--- config.mk ---
export PLATFORM = ihp-sg13g2
export DESIGN_NAME = axi_stream_pkt_arb
export DESIGN_NICKNAME = d
export VERILOG_FILES = /design/src/rtl/axi_stream_pkt_arb.sv
export SDC_FILE = /design/constraint.sdc
export NUM_CORES = 1
export LEC_CHECK = 0
export ABC_AREA = 1
export BUFFER_PORTS_ARGS = -buffer_cell sg13g2_buf_2
export CAP_MARGIN = 0
export CORE_AREA = 18 18 233 194
export DETAILED_ROUTE_END_ITERATION = 7
export DIE_AREA = 0 0 251 212
export PLACE_DENSITY = 0.8
export SLEW_MARGIN = 20
export SYNTH_ARGS = -nofsm -noshare
export SYNTH_HDL_FRONTEND = slang
export SYNTH_SLANG_ARGS = --single-unit
export TNS_END_PERCENT = 10
--- constraint.sdc ---
create_clock -name i_clk -period 2.25 [get_ports i_clk]
set_clock_uncertainty 0.05 [all_clocks]
set_input_delay 0.45 -clock i_clk [delete_from_list [all_inputs] [get_ports i_clk]]
set_output_delay 0.45 -clock i_clk [all_outputs]
set_load 0.02 [all_outputs]
--- src/rtl/axi_stream_pkt_arb.sv ---
// Packet-atomic N-channel AXI-stream arbiter: grants one source per packet (round-robin or
// fixed priority), forwards its beats through a registered 2-entry skid buffer, counts packets.
module axi_stream_pkt_arb #(
   parameter int N_CH      = 2,
   parameter int DAT_BYTS  = 8,
   parameter int CTL_BITS  = 8,
   parameter int MOD_BITS  = $clog2(DAT_BYTS),
   parameter int PRIO_MODE = 0,
   parameter int CNT_BITS  = 16
) (
   input  logic                         i_clk,
   input  logic                         i_rst_n,
   input  logic [N_CH-1:0]              i_en,
   input  logic [N_CH-1:0]              i_val,
   output logic [N_CH-1:0]              o_rdy,
   input  logic [N_CH-1:0]              i_sop,
   input  logic [N_CH-1:0]              i_eop,
   input  logic [N_CH-1:0]              i_err,
   input  logic [N_CH*DAT_BYTS*8-1:0]   i_dat,
   input  logic [N_CH*MOD_BITS-1:0]     i_mod,
   input  logic [N_CH*CTL_BITS-1:0]     i_ctl,
   output logic                         o_val,
   input  logic                         i_rdy,
   output logic                         o_sop,
   output logic                         o_eop,
   output logic                         o_err,
   output logic [DAT_BYTS*8-1:0]        o_dat,
   output logic [MOD_BITS-1:0]          o_mod,
   output logic [CTL_BITS-1:0]          o_ctl,
   output logic [$clog2(N_CH)-1:0]      o_chan,
   output logic [N_CH*CNT_BITS-1:0]     o_pkt_cnt,
   output logic                         o_proto_err
);

   localparam int CH_BITS = $clog2(N_CH);
   localparam int DW      = DAT_BYTS * 8;
   localparam int BW      = CH_BITS + 3 + CTL_BITS + MOD_BITS + DW;

   typedef enum logic {S_IDLE, S_LOCK} state_t;

   state_t                   state_q, state_d;
   logic [CH_BITS-1:0]       gnt_q, gnt_d;
   logic [CH_BITS-1:0]       ptr_q, ptr_d;
   logic [N_CH*CNT_BITS-1:0] cnt_q, cnt_d;
   logic                     perr_q, perr_d;
   logic [1:0]               fill_q, fill_d;
   logic [BW-1:0]            head_q, head_d;
   logic [BW-1:0]            skid_q, skid_d;

   logic [N_CH-1:0]          cand;
   logic [N_CH-1:0]          perr_vec;
   logic                     arb_hit;
   logic [CH_BITS-1:0]       arb_ch;
   logic                     perr_hit;
   logic [CH_BITS-1:0]       perr_ch;
   logic                     accept;
   logic                     pop;
   logic                     skid_full;
   logic [BW-1:0]            in_beat;

   assign cand      = i_val & i_en & i_sop;
   assign perr_vec  = i_val & i_en & ~i_sop;
   assign skid_full = (fill_q == 2'd2);
   assign pop       = (fill_q != 2'd0) && i_rdy;

   assign in_beat = {gnt_q, i_sop[gnt_q], i_eop[gnt_q], i_err[gnt_q],
                     i_ctl[gnt_q*CTL_BITS +: CTL_BITS],
                     i_mod[gnt_q*MOD_BITS +: MOD_BITS],
                     i_dat[gnt_q*DW +: DW]};

   // Grant search, plus the lowest channel offering a headless beat while idle
   always_comb begin
      int idx;
      idx      = 0;
      arb_hit  = 1'b0;
      arb_ch   = '0;
      perr_hit = 1'b0;
      perr_ch  = '0;
      if (PRIO_MODE == 1) begin
         for (int c = N_CH - 1; c >= 0; c--) begin
            if (cand[CH_BITS'(c)]) begin
               arb_hit = 1'b1;
               arb_ch  = CH_BITS'(c);
            end
         end
      end else begin
         for (int i = 0; i < N_CH; i++) begin
            idx = (int'(ptr_q) + i) % N_CH;
            if (!arb_hit && cand[CH_BITS'(idx)]) begin
               arb_hit = 1'b1;
               arb_ch  = CH_BITS'(idx);
            end
         end
      end
      for (int c = N_CH - 1; c >= 0; c--) begin
         if (perr_vec[CH_BITS'(c)]) begin
            perr_hit = 1'b1;
            perr_ch  = CH_BITS'(c);
         end
      end
   end

   always_comb begin
      state_d = state_q;
      gnt_d   = gnt_q;
      case (state_q)
         S_IDLE: begin
            if (arb_hit) begin
               state_d = S_LOCK;
               gnt_d   = arb_ch;
            end
         end
         default: begin
            if (accept && i_eop[gnt_q]) state_d = S_IDLE;
         end
      endcase
   end

   always_comb begin
      o_rdy  = '0;
      accept = 1'b0;
      if (state_q == S_LOCK) begin
         accept = i_val[gnt_q] && !skid_full;
         if (i_rst_n) o_rdy[gnt_q] = !skid_full;
      end else if (i_rst_n && perr_hit) begin
         o_rdy[perr_ch] = 1'b1;
      end
   end

   // Output register is the skid head; the second entry only fills while downstream stalls
   always_comb begin
      fill_d = fill_q;
      head_d = head_q;
      skid_d = skid_q;
      case (fill_q)
         2'd0: begin
            if (accept) begin
               head_d = in_beat;
               fill_d = 2'd1;
            end
         end
         2'd1: begin
            if (accept && pop) begin
               head_d = in_beat;
            end else if (accept) begin
               skid_d = in_beat;
               fill_d = 2'd2;
            end else if (pop) begin
               fill_d = 2'd0;
            end
         end
         default: begin
            if (pop) begin
               head_d = skid_q;
               fill_d = 2'd1;
            end
         end
      endcase
   end

   always_comb begin
      cnt_d  = cnt_q;
      ptr_d  = ptr_q;
      perr_d = (state_q == S_IDLE) && perr_hit;
      if (accept && i_eop[gnt_q]) begin
         ptr_d = (gnt_q == CH_BITS'(N_CH - 1)) ? '0 : gnt_q + CH_BITS'(1);
         for (int c = 0; c < N_CH; c++) begin
            if (gnt_q == CH_BITS'(c) && cnt_q[c*CNT_BITS +: CNT_BITS] != {CNT_BITS{1'b1}})
               cnt_d[c*CNT_BITS +: CNT_BITS] = cnt_q[c*CNT_BITS +: CNT_BITS] + CNT_BITS'(1);
         end
      end
   end

   always_ff @(posedge i_clk) begin
      if (!i_rst_n) begin
         state_q <= S_IDLE;
         gnt_q   <= '0;
         ptr_q   <= '0;
         cnt_q   <= '0;
         perr_q  <= 1'b0;
         fill_q  <= 2'd0;
         head_q  <= '0;
         skid_q  <= '0;
      end else begin
         state_q <= state_d;
         gnt_q   <= gnt_d;
         ptr_q   <= ptr_d;
         cnt_q   <= cnt_d;
         perr_q  <= perr_d;
         fill_q  <= fill_d;
         head_q  <= head_d;
         skid_q  <= skid_d;
      end
   end

   assign o_val       = (fill_q != 2'd0);
   assign o_pkt_cnt   = cnt_q;
   assign o_proto_err = perr_q;
   assign {o_chan, o_sop, o_eop, o_err, o_ctl, o_mod, o_dat} = head_q;

endmodule
Word-level counts from Yosys, hierarchy flattened
Index checks and enable logic that the tools add are counted.
W data, S select, Z words.
{ "op_classes": {"multipliers": 1, "magnitude_cmp": 4, "bitwise": 8, "muxes": 37, "eq_ne": 8, "add_sub_neg": 4, "shift": 3, "reduce_logical": 21} }
{ "op_table": {"columns": ["op", "count"], "rows": [
  ["$mux W79", 3],
  ["$pmux W79 S2", 1],
  ["$shiftx A128 B8 Y64", 1],
  ["$add A16 B1 Y16 const B", 2],
  ["$ne A16 B16 Y1 const B", 2],
  ["$mux W1", 24],
  ["$shiftx A16 B5 Y8", 1],
  ["$mux W2", 7],
  ["$logic_and A1 B1 Y1", 10],
  ["$lt A1 B3 Y1 const B", 2],
  ["$ne A2 B2 Y1 const B", 3],
  ["$reduce_and A2 Y1", 3],
  ["$reduce_and A3 Y1", 2],
  ["$shiftx A6 B4 Y3", 1],
  ["$not A1 Y1", 4],
  ["$pmux W2 S2", 1],
  ["$reduce_and A4 Y1", 1],
  ["$and A1 B1 Y1", 3],
  ["$mul A1 B2 Y3 const B", 1],
  ["$ne A3 B3 Y1 const B", 1],
  ["$reduce_bool A3 Y1", 1],
  ["$add A1 B1 Y1 const B", 2],
  ["$and A2 B2 Y2", 1],
  ["$eq A2 B1 Y1 const B", 1],
  ["7 further kinds", 8]
]} }
{ "word_totals": {"register_bits": 196, "output_inout_bits": 115, "word_cells": 95} }

Depth between registers and ports, before layout
Gate-level depths: netlist (run 1).
{ "logic_depth": {"ltp_word": 10, "ltp_mapped": 14, "mapped_depth_nobuf": 11} }

Worst setup path after synthesis (run 1)
OpenSTA, ideal clock, no wires.
{ "synth_timing": {"path_type": "reg2reg", "startpoint": "register cnt_q[16] (netlist: o_pkt_cnt[16])", "endpoint": "register cnt_q[26] (netlist: o_pkt_cnt[26])", "slack_ps": 471, "n_path_buf": 3, "t_required_ps": 2077, "arrival_time_ps": 1606, "synth_period_minus_slack_ps": 1779, "path_stages_with_launch": 14, "setup_ps": 123, "cell_sequence": "dfrbpq_1 nand2_1 nor3_2 nand4_1 buf_2 nor3_2 nand4_1 nor3_2 nand3_1 buf_2 nand2_2 buf_8 nand2_1 a21oi_1"} }
{ "synth_between": {"elab_chain_cells": 3} }
{ "synth_lines": {"columns": ["element", "line", "source"], "rows": [
  ["start: declaration", "44", "logic [N_CH*CNT_BITS-1:0] cnt_q, cnt_d;"],
  ["start signal: assignment", "188", "cnt_q <= cnt_d;"],
  ["parallel branches: the longest is 3 deep, another holds $add A16 B1 Y16", null, null]
]} }
Parallel ways; which one is timed is not known.
A chain may end at the register's enable or synchronous reset.

Worst setup path after layout (run 1)
{ "layout_timing": {"startpoint": "register cnt_q[0] (netlist: o_pkt_cnt[0])", "endpoint": "register cnt_q[2] (netlist: o_pkt_cnt[2])"} }
The elaborated chain is that of the path after synthesis.

==> metrics.csv, run 1 <==
metric,value,unit
outcome,finished with violations,
violated checks,max-fanout violations,
CP max FO,7,
Worst setup EP type,flip-flop,
CTS max path bufs,3,
fin crit period,2.03,ns
WS Path Type,flip-flop to flip-flop,
FF-to-FF path depth,12,
Tap Cells,0,
largest net degree at the start of global routing,17,
Worst-Margin Slew,0.282,ns
Area growth syn-to-layout,31.0,%
min-delay src,skid_q[45],
multi-input logic area,0.00764,mm2
RSZ-0062 raised after global routing,no,
Setup Buffers After CTS,0,
post-route setup slack,0.222,ns
Reg2Reg Capture Point,o_pkt_cnt[2],
# rows,46,
Synth area leader,dfrbpq_1,
die outline width,251,um
WP data arrival,2.23,ns
final hold vios,0,
Metal4 wire length,929,um
I/O pins,278,
CP Data Required Time,2.45,ns
ANT cells,0,
cell count after synthesis,1163,
core area,0.0373,mm2
pre-CTS setup slack,0.226,ns
Clock Latency Late Sink,0.37,ns
Reg-to-Reg Start,o_pkt_cnt[0],
max-fanout violation count,1,
initial core utilization,50.0,%
global placement routability congestion,0.554,
# hold bufs at CTS,0,
GRT Total Usage,10.1,%
Mapped Avg Cell Area,16.0,um2
Die Y-Extent,212,um
worst hold endpoint,skid_q[45],
DR vias,9377,
1st-iter DRT viols,480,
pwr dens,353,mW/mm2
r2r setup slk,0.22,ns
DRC Markers,0,
post-cts resize count,0,
Metal3 Wirelength,17600,um
CTS Sinks,196,
vias per cell,5.39,
vias in the first global route,9553,
DR pass1 iterations,5,
Slew Limit Fails,0,
Worst-path clk slew,0.03,ns
post-route ant nets,0,
Synth top area share,51.5,%
leakage power,952,nW
WL per Instance,24.0,um
final core utilization,65.4,%
first-pass GRT wire length,63900,um
ratio of cells with drive above 1 in the final layout,20.4,%
register area,0.00960,mm2
Synth cell types,28,
H-tree level count,5,
"Seq/Total Area, Yosys",51.5,%
Routed WL,41800,um
Post-DP HPWL,33300,um
Root Driver,buf_8,
Layout Nets,1902,
final worst-path cycle share,90.2,%
Num CTS Buffers,49,
TritonCTS clock tree,built,
fill cell count,1896,
synthesized area,0.0186,mm2
Max Freq,493,MHz
Worst Hold Class,flip-flop to flip-flop,
max-cap viol count,0,
initial antenna violation count,0,
maximum VDD drop,4.99,mV
PortBufs,276,
crit start category,flip-flop,
Slew HR,88.7,%
Ys Warns,1,
synth top area cells,"dfrbpq_1 (52%), a21oi_1 (12%), o21ai_1 (8.5%)",
total die area,0.0532,mm2
#FFs+latches synth,196,
Hold Crit Depth,2,
grt ovf,0,
Setup TNS Final,0,ns
Metal2 wire length,23200,um
Final setup viols,0,
[worst max-delay path: stages, from the launching register on]
cell,delay [ns]
dfrbpq_1,0.24
nand2_2,0.11
nor3_2,0.14
nand4_1,0.23
nor3_2,0.13
nand4_1,0.22
nor3_2,0.17
nand3_1,0.14
buf_1,0.16
buf_1,0.16
nand3_1,0.06
nand2_1,0.05
nor2_1,0.06
[routing by layer]
layer | track usage [%] | up-vias | part of all wire, %
Metal5 | 0 | - | 0
Metal4 | 0 | 0 | 2.2
Metal1 | - | 5029 | -
Metal3 | 15.6 | 186 | 42
Metal2 | 25.6 | 4162 | 56
[per-stage QoR]
| step | hold slack, ns | instance area, um2 | total power, W | cells |
|---|---|---|---|---|
| finish | 0.236 | 24400 | 0.00863 | 1741 |
| global route | 0.232 | 24400 | 0.00887 | 1741 |
| CTS | 0.225 | 24400 | 0.00866 | 1741 |
| detailed placement | 0.229 | 22900 | 0.00547 | 1688 |
| global placement | 0.225 | 22900 | 0.00546 | 1688 |
| floorplan | 0.216 | 20100 | 0.00523 | 1358 |
[flip-flops by register name, summed over array words and instances, names as in the netlist]
signal and cells:
head_q 79, ptr_q 1, fill_q 2, state_q 1
o_pkt_cnt 32, o_proto_err 1, skid_q 79, gnt_q 1
[worst max-delay path by stage]
stage	slack, ns	to	from
floorplan	0.47	o_pkt_cnt[26]	o_pkt_cnt[16]
global placement	0.28	o_pkt_cnt[5]	o_pkt_cnt[1]
detailed placement	0.23	o_pkt_cnt[2]	o_pkt_cnt[0]
CTS	0.21	o_pkt_cnt[2]	o_pkt_cnt[0]
global route	0.04	o_pkt_cnt[18]	o_pkt_cnt[17]
finish	0.22	o_pkt_cnt[2]	o_pkt_cnt[0]
[power breakdown]
part,internal [W],switching [W],total [W]
logic,0.000268,0.000331,0.000599
clock network,0.00212,0.00108,0.00319
registers,0.00481,0.0000283,0.00484
total,0.00720,0.00143,0.00863
[cells in the final DEF, fill, tap and decap left out, types with 7 or more instances in the layout]
cell / synthesis / routed
buf_16: 0 / 16
a21oi_1: 252 / 252
tiehi: 1 / 196
nor2b_1: 8 / 8
buf_1: 82 / 138
buf_2: 3 / 283
buf_8: 4 / 34
and2_1: 78 / 78
dfrbpq_1: 196 / 196
nor2_1: 26 / 26
nand3_1: 27 / 27
nand2_1: 65 / 65
xnor2_1: 21 / 21
nor2_2: 9 / 9
inv_1: 108 / 112
mux2_1: 76 / 76
o21ai_1: 174 / 174
nand2b_1: 7 / 7
[kinds of logic (layout without fill, tap and decap cells)]
group / Yosys count / count (layout) / synth area share, %
other cells: 1 / 196 / 0.0389
simple gates: 237 / 237 / 11.1
mux: 76 / 76 / 7.40
compound gates: 427 / 427 / 20.8
flops: 196 / 196 / 51.5
buf+inv: 204 / 587 / 7.47
xor+xnor: 22 / 22 / 1.71
[synth_stat cells]
cell / count
a21oi_1: 252
dfrbpq_1: 196
o21ai_1: 174
inv_1: 108
buf_1: 82
and2_1: 78
mux2_1: 76
nand2_1: 65
nand3_1: 27
nor2_1: 26
xnor2_1: 21
nor2_2: 9
nor2b_1: 8
nand2b_1: 7
nor3_2: 6
nand4_1: 5
buf_8: 4
buf_2: 3
buf_4: 3
nand2_2: 3
inv_2: 2
nor3_1: 2
a21oi_2: 1
and3_1: 1
inv_4: 1
inv_8: 1
tiehi: 1
xor2_1: 1
[final cells by class]
class	count	area share, %
sequential	196	39.3
clock buffer	49	6.16
multi-input combinational	762	31.3
timing repair buffer	422	14.7
inverter	112	2.59
clock inverter	4	0.0892
tie	196	5.83
(Power assumes the default switching activity.)
==> run 2, diff against run 1 <==
--- a/config.mk
+++ b/config.mk
@@ -8,10 +8,11 @@
 export ABC_AREA = 1
 export BUFFER_PORTS_ARGS = -buffer_cell sg13g2_buf_2
 export CAP_MARGIN = 0
-export CORE_AREA = 18 18 233 194
+export CORE_AREA = 18 18 261 216
+export CTS_CLUSTER_SIZE = 6
 export DETAILED_ROUTE_END_ITERATION = 7
-export DIE_AREA = 0 0 251 212
-export PLACE_DENSITY = 0.8
+export DIE_AREA = 0 0 279 234
+export PLACE_DENSITY = 0.65
 export SLEW_MARGIN = 20
 export SYNTH_ARGS = -nofsm -noshare
 export SYNTH_HDL_FRONTEND = slang
==> constraint.sdc (replaced) <==
create_clock -name i_clk -period 2.25 [get_ports i_clk]
set_clock_uncertainty 0.05 [all_clocks]
set_input_delay 0.225 -clock i_clk [delete_from_list [all_inputs] [get_ports i_clk]]
set_output_delay 0.225 -clock i_clk [all_outputs]
set_load 0.02 [all_outputs]
==> metrics.csv, run 2 (synthesized netlist as in run 1, its figures left out) <==
metric,value,unit,change
max-fanout violation count,1,,unchanged
Clk network pwr share,36.9,%,about the same
vias in the first global route,9509,,-0.46%
Area growth syn-to-layout,31.8,%,
ratio of cells with drive above 1 in the final layout,21.0,%,+0.59 points
Slew HR,90.4,%,+1.7 points
Logic pwr share,7.0,%,about the same
Worst Hold Class,input pin to flip-flop,,
WS Path Type,flip-flop to flip-flop,,
FF-to-FF path depth,12,,unchanged
pwr dens,351,mW/mm2,-0.67%
RSZ-0062 raised after global routing,no,,
post-route ant nets,0,,unchanged
leakage power,1570,nW,+65%
Num CTS Buffers,49,,unchanged
DR vias,9156,,-2.4%
crit start category,flip-flop,,
WP data arrival,2.21,ns,-0.02 ns
first-pass GRT wire length,63600,um,-0.39%
CTS max path bufs,3,,unchanged
total die area,0.0653,mm2,+23%
core area,0.0476,mm2,+28%
initial core utilization,39.1,%,-11 points
Clock Latency Late Sink,0.38,ns,about the same
Reg-to-Reg Start,o_pkt_cnt[16],,
Sequential Power Share,56.1,%,about the same
Sw Ratio,16.5,%,-0.11 points
fill cell count,2791,,+47%
Worst-path clk slew,0.03,ns,about the same
I/O pins,278,,unchanged
violated checks,max-fanout violations,,
Tap Cells,0,,unchanged
r2r setup slk,0.24,ns,+0.02 ns
Layout Nets,1910,,+0.42%
DRC Markers,0,,unchanged
Final setup viols,0,,unchanged
Placed Area,0.0230,mm2,+0.48%
H-tree level count,5,,unchanged
Die Y-Extent,234,um,+10%
final core utilization,51.6,%,-14 points
Routed WL,41100,um,-1.7%
# rows,52,,+13%
Post-DP HPWL,33400,um,about the same
final hold vios,0,,unchanged
TritonCTS clock tree,built,,
PortBufs,276,,unchanged
CP max FO,8,,+1
maximum VDD drop,3.44,mV,-31%
"most common cell after layout, fill and taps aside",buf_2,,
vias per cell,5.23,,-2.8%
most frequent cells in the layout,"buf_2 (289), a21oi_1 (252), dfrbpq_1 (196), tiehi (196), o21ai_1 (174)",,
crit path to,o_pkt_cnt[23],,
global placement routability congestion,0.553,,-0.20%
ANT cells,0,,unchanged
GRT Total Usage,8.20,%,-1.9 points
Worst-Margin Slew,0.240,ns,-0.0419 ns
initial antenna violation count,0,,unchanged
Worst setup EP type,flip-flop,,
Root Driver,buf_8,,
sw power,0.00142,W,-0.66%
max-cap viol count,0,,unchanged
final worst-path cycle share,89.2,%,-0.98 points
fin area,0.0246,mm2,+0.65%
largest net degree at the start of global routing,17,,unchanged
Slew Limit Fails,0,,unchanged
1st-iter DRT viols,431,,-10%
die outline width,279,um,+11%
Worst Setup SP,o_pkt_cnt[16],,
Internal,0.00720,W,about the same
CP Data Required Time,2.46,ns,about the same
DR pass1 iterations,4,,-1
fin crit period,2.01,ns,-0.0220 ns
WL per Instance,23.5,um,-2.1%
Reg2Reg Capture Point,o_pkt_cnt[23],,
Max Freq,498,MHz,+1.1%
grt ovf,0,,unchanged
outcome,finished with violations,,
post-cts resize count,0,,unchanged
CTS Sinks,196,,unchanged
Setup TNS Final,0,ns,unchanged
## run 2: worst max-delay path, cell delays in order (launching register included)
cell and delay [ns]:
dfrbpq_1 0.23, nand2_1 0.16, nor3_2 0.20, nand4_1 0.18
nor3_2 0.11, nand4_1 0.23, nor3_2 0.16, nand3_1 0.14
nand2_2 0.08, buf_1 0.18, nand2_1 0.08, nand2_1 0.04
nor2b_1 0.04
## run 2: cell type report
type / count / area [um2] / area share, %
tie: 196 / 1420 / 5.79
multi-input combinational: 762 / 7640 / 31.1
inverter: 112 / 631 / 2.57
sequential: 196 / 9600 / 39.1
clock inverter: 4 / 21.8 / 0.0886
timing repair buffer: 430 / 3750 / 15.3
clock buffer: 49 / 1500 / 6.12
## run 2: how the worst min path moves through the flow
stage	from	to	depth (start not counted)
4_1_cts	i_rdy	fill_q[1]	3
3_5_place_dp	skid_q[48]	skid_q[48]	2
5_1_grt	i_rdy	fill_q[1]	3
2_1_floorplan	skid_q[33]	skid_q[33]	2
3_3_place_gp	skid_q[1]	skid_q[1]	2
6_report	i_rdy	fill_q[1]	3
## run 2: layer usage
metal,track usage [%],routed length [um],vias to the layer above
Metal5,0,3,-
Metal4,0.0198,356,2
Metal3,13.2,17800,71
Metal2,20.3,23000,4044
Metal1,-,-,5039
## run 2: repair_timing
action	4_1_cts	5_1_grt
setup endpoints to repair	0	2
hold buffers	2	0
setup buffers	0	2
endpoints found under the hold margin	1	0
## run 2: power groups by stage
stage / Clock (W) / Combinational, W / Sequential [W]
2_1_floorplan: 0 / 0.000317 / 0.00491
3_3_place_gp: 0 / 0.000591 / 0.00488
3_5_place_dp: 0 / 0.000597 / 0.00488
4_1_cts: 0.00325 / 0.000603 / 0.00484
5_1_grt: 0.00340 / 0.000671 / 0.00484
6_report: 0.00319 / 0.000602 / 0.00484
## run 2: stage by stage
stage	power (W)	worst slack [ns]	hold slack (ns)	std cells
floorplan	0.00523	0.471	0.216	1358
CTS	0.00869	0.232	0.00659	1747
global route	0.00891	0.0265	0.00990	1749
global placement	0.00547	0.266	0.225	1692
finish	0.00863	0.243	0.0270	1749
detailed placement	0.00548	0.242	0.229	1692
==> run 3, diff against run 2 <==
--- a/config.mk
+++ b/config.mk
@@ -12,7 +12,7 @@
 export CTS_CLUSTER_SIZE = 6
 export DETAILED_ROUTE_END_ITERATION = 7
 export DIE_AREA = 0 0 279 234
-export PLACE_DENSITY = 0.65
+export PLACE_DENSITY = 0.71
 export SLEW_MARGIN = 20
 export SYNTH_ARGS = -nofsm -noshare
 export SYNTH_HDL_FRONTEND = slang
==> metrics.csv, run 3 (synthesized netlist as in run 1, its figures left out) <==
metric,value,unit,change
"most common cell after layout, fill and taps aside",buf_2,,
post-route ant nets,0,,unchanged
Slew HR,84.7,%,-5.7 points
FF-to-FF path depth,13,,+1
r2r setup slk,0.23,ns,about the same
max-fanout violation count,1,,unchanged
initial core utilization,39.1,%,unchanged
ratio of cells with drive above 1 in the final layout,20.3,%,-0.73 points
post-cts resize count,0,,unchanged
die outline width,279,um,unchanged
violated checks,max-fanout violations,,
Sequential Power Share,56.1,%,about the same
Clk network pwr share,36.9,%,about the same
CTS Sinks,196,,unchanged
WL per Instance,23.6,um,+0.40%
core area,0.0476,mm2,unchanged
Max Freq,496,MHz,-0.47%
Area growth syn-to-layout,31.6,%,
outcome,finished with violations,,
Logic pwr share,7.0,%,about the same
Worst Setup SP,fill_q[0],,
Internal,0.00720,W,about the same
H-tree level count,5,,unchanged
Worst-path clk slew,0.03,ns,about the same
# rows,52,,unchanged
Worst setup EP type,flip-flop,,
Slew Limit Fails,0,,unchanged
final core utilization,51.5,%,-0.069 points
PortBufs,276,,unchanged
crit start category,flip-flop,,
fin crit period,2.02,ns,+0.00951 ns
final worst-path cycle share,89.6,%,+0.42 points
largest net degree at the start of global routing,17,,unchanged
Die Y-Extent,234,um,unchanged
max-cap viol count,0,,unchanged
Worst-Margin Slew,0.383,ns,+0.143 ns
DR pass1 iterations,4,,unchanged
Clock Latency Late Sink,0.38,ns,about the same
grt ovf,0,,unchanged
vias per cell,5.24,,about the same
maximum VDD drop,12.6,mV,+270%
pwr dens,351,mW/mm2,+0.11%
WP data arrival,2.21,ns,about the same
Setup TNS Final,0,ns,unchanged
Tap Cells,0,,unchanged
Num CTS Buffers,49,,unchanged
DR vias,9183,,+0.29%
Root Driver,buf_8,,
vias in the first global route,9533,,+0.25%
DRC Markers,0,,unchanged
total die area,0.0653,mm2,unchanged
initial antenna violation count,0,,unchanged
CP Data Required Time,2.45,ns,about the same
I/O pins,278,,unchanged
Routed WL,41300,um,+0.63%
ANT cells,0,,unchanged
sw power,0.00142,W,about the same
global placement routability congestion,0.559,,+0.98%
fill cell count,2804,,+0.47%
leakage power,1570,nW,+0.11%
most frequent cells in the layout,"buf_2 (281), a21oi_1 (252), dfrbpq_1 (196), tiehi (196), o21ai_1 (174)",,
RSZ-0062 raised after global routing,no,,
crit path to,head_q[6],,
CTS max path bufs,3,,unchanged
Layout Nets,1914,,+0.21%
Sw Ratio,16.5,%,about the same
Final setup viols,0,,unchanged
1st-iter DRT viols,422,,-2.1%
Post-DP HPWL,33600,um,+0.73%
Worst Hold Class,input pin to flip-flop,,
first-pass GRT wire length,64000,um,+0.53%
Reg2Reg Capture Point,head_q[6],,
CP max FO,8,,unchanged
Reg-to-Reg Start,fill_q[0],,
WS Path Type,flip-flop to flip-flop,,
GRT Total Usage,8.24,%,+0.041 points
final hold vios,0,,unchanged
TritonCTS clock tree,built,,
-- run 3: cell type report --
class,count,area [um2],share of cell area [%]
multi-input combinational,762,7640,31.1
clock inverter,4,21.8,0.0887
tie,196,1420,5.80
inverter,112,631,2.57
sequential,196,9600,39.1
timing repair buffer,434,3720,15.1
clock buffer,49,1500,6.13
-- run 3: through the flow --
step | cell area, um2 | setup WS [ns] | total power (W) | hold WS [ns] | instances
finish | 24500 | 0.234 | 0.00863 | 0.0276 | 1753
detailed placement | 23000 | 0.206 | 0.00548 | 0.228 | 1696
CTS | 24500 | 0.190 | 0.00868 | 0.00892 | 1751
global route | 24500 | 0.0226 | 0.00890 | 0.00730 | 1753
floorplan | 20100 | 0.471 | 0.00523 | 0.216 | 1358
global placement | 23000 | 0.303 | 0.00547 | 0.225 | 1695
-- run 3: how the worst min path moves through the flow --
stage / start / endpoint / slack, ns / cells past startpoint
finish: i_rdy / fill_q[1] / 0.03 / 3
global route: i_rdy / fill_q[1] / 0.007 / 3
CTS: i_rdy / fill_q[1] / 0.009 / 3
detailed placement: skid_q[59] / skid_q[59] / 0.23 / 2
global placement: skid_q[5] / skid_q[5] / 0.22 / 2
floorplan: skid_q[33] / skid_q[33] / 0.22 / 2
-- run 3: worst max-delay path, cell delays in order, from the launching register on --
cell	delay [ns]
dfrbpq_1	0.18
inv_1	0.05
nand2_1	0.06
nand3_1	0.13
nand2b_1	0.12
o21ai_1	0.08
buf_1	0.16
o21ai_1	0.08
inv_1	0.30
buf_2	0.17
buf_1	0.15
buf_1	0.19
o21ai_1	0.10
a21oi_1	0.07
-- run 3: routing by layer --
metal   vias up  part of all wire, %  routed length [um]  global-route usage (%)
Metal4        0                 0.88                 364                       0
Metal5        -                    0                   0                       0
Metal2     4031                   57               23400                    20.8
Metal3       98                   42               17500                    12.9
Metal1     5054                    -                   -                       -
-- run 3: power groups by stage --
stage | registers (W) | clock network, W | logic (W)
3_3_place_gp | 0.00488 | 0 | 0.000587
5_1_grt | 0.00484 | 0.00339 | 0.000668
6_report | 0.00484 | 0.00319 | 0.000602
2_1_floorplan | 0.00491 | 0 | 0.000317
3_5_place_dp | 0.00488 | 0 | 0.000596
4_1_cts | 0.00484 | 0.00324 | 0.000601
-- run 3: timing repair --
item                                   in CTS  in global routing
setup buffers                               0                  2
endpoints found under the hold margin       1                  0
hold buffers                                2                  0
setup endpoints to repair                   0                  5
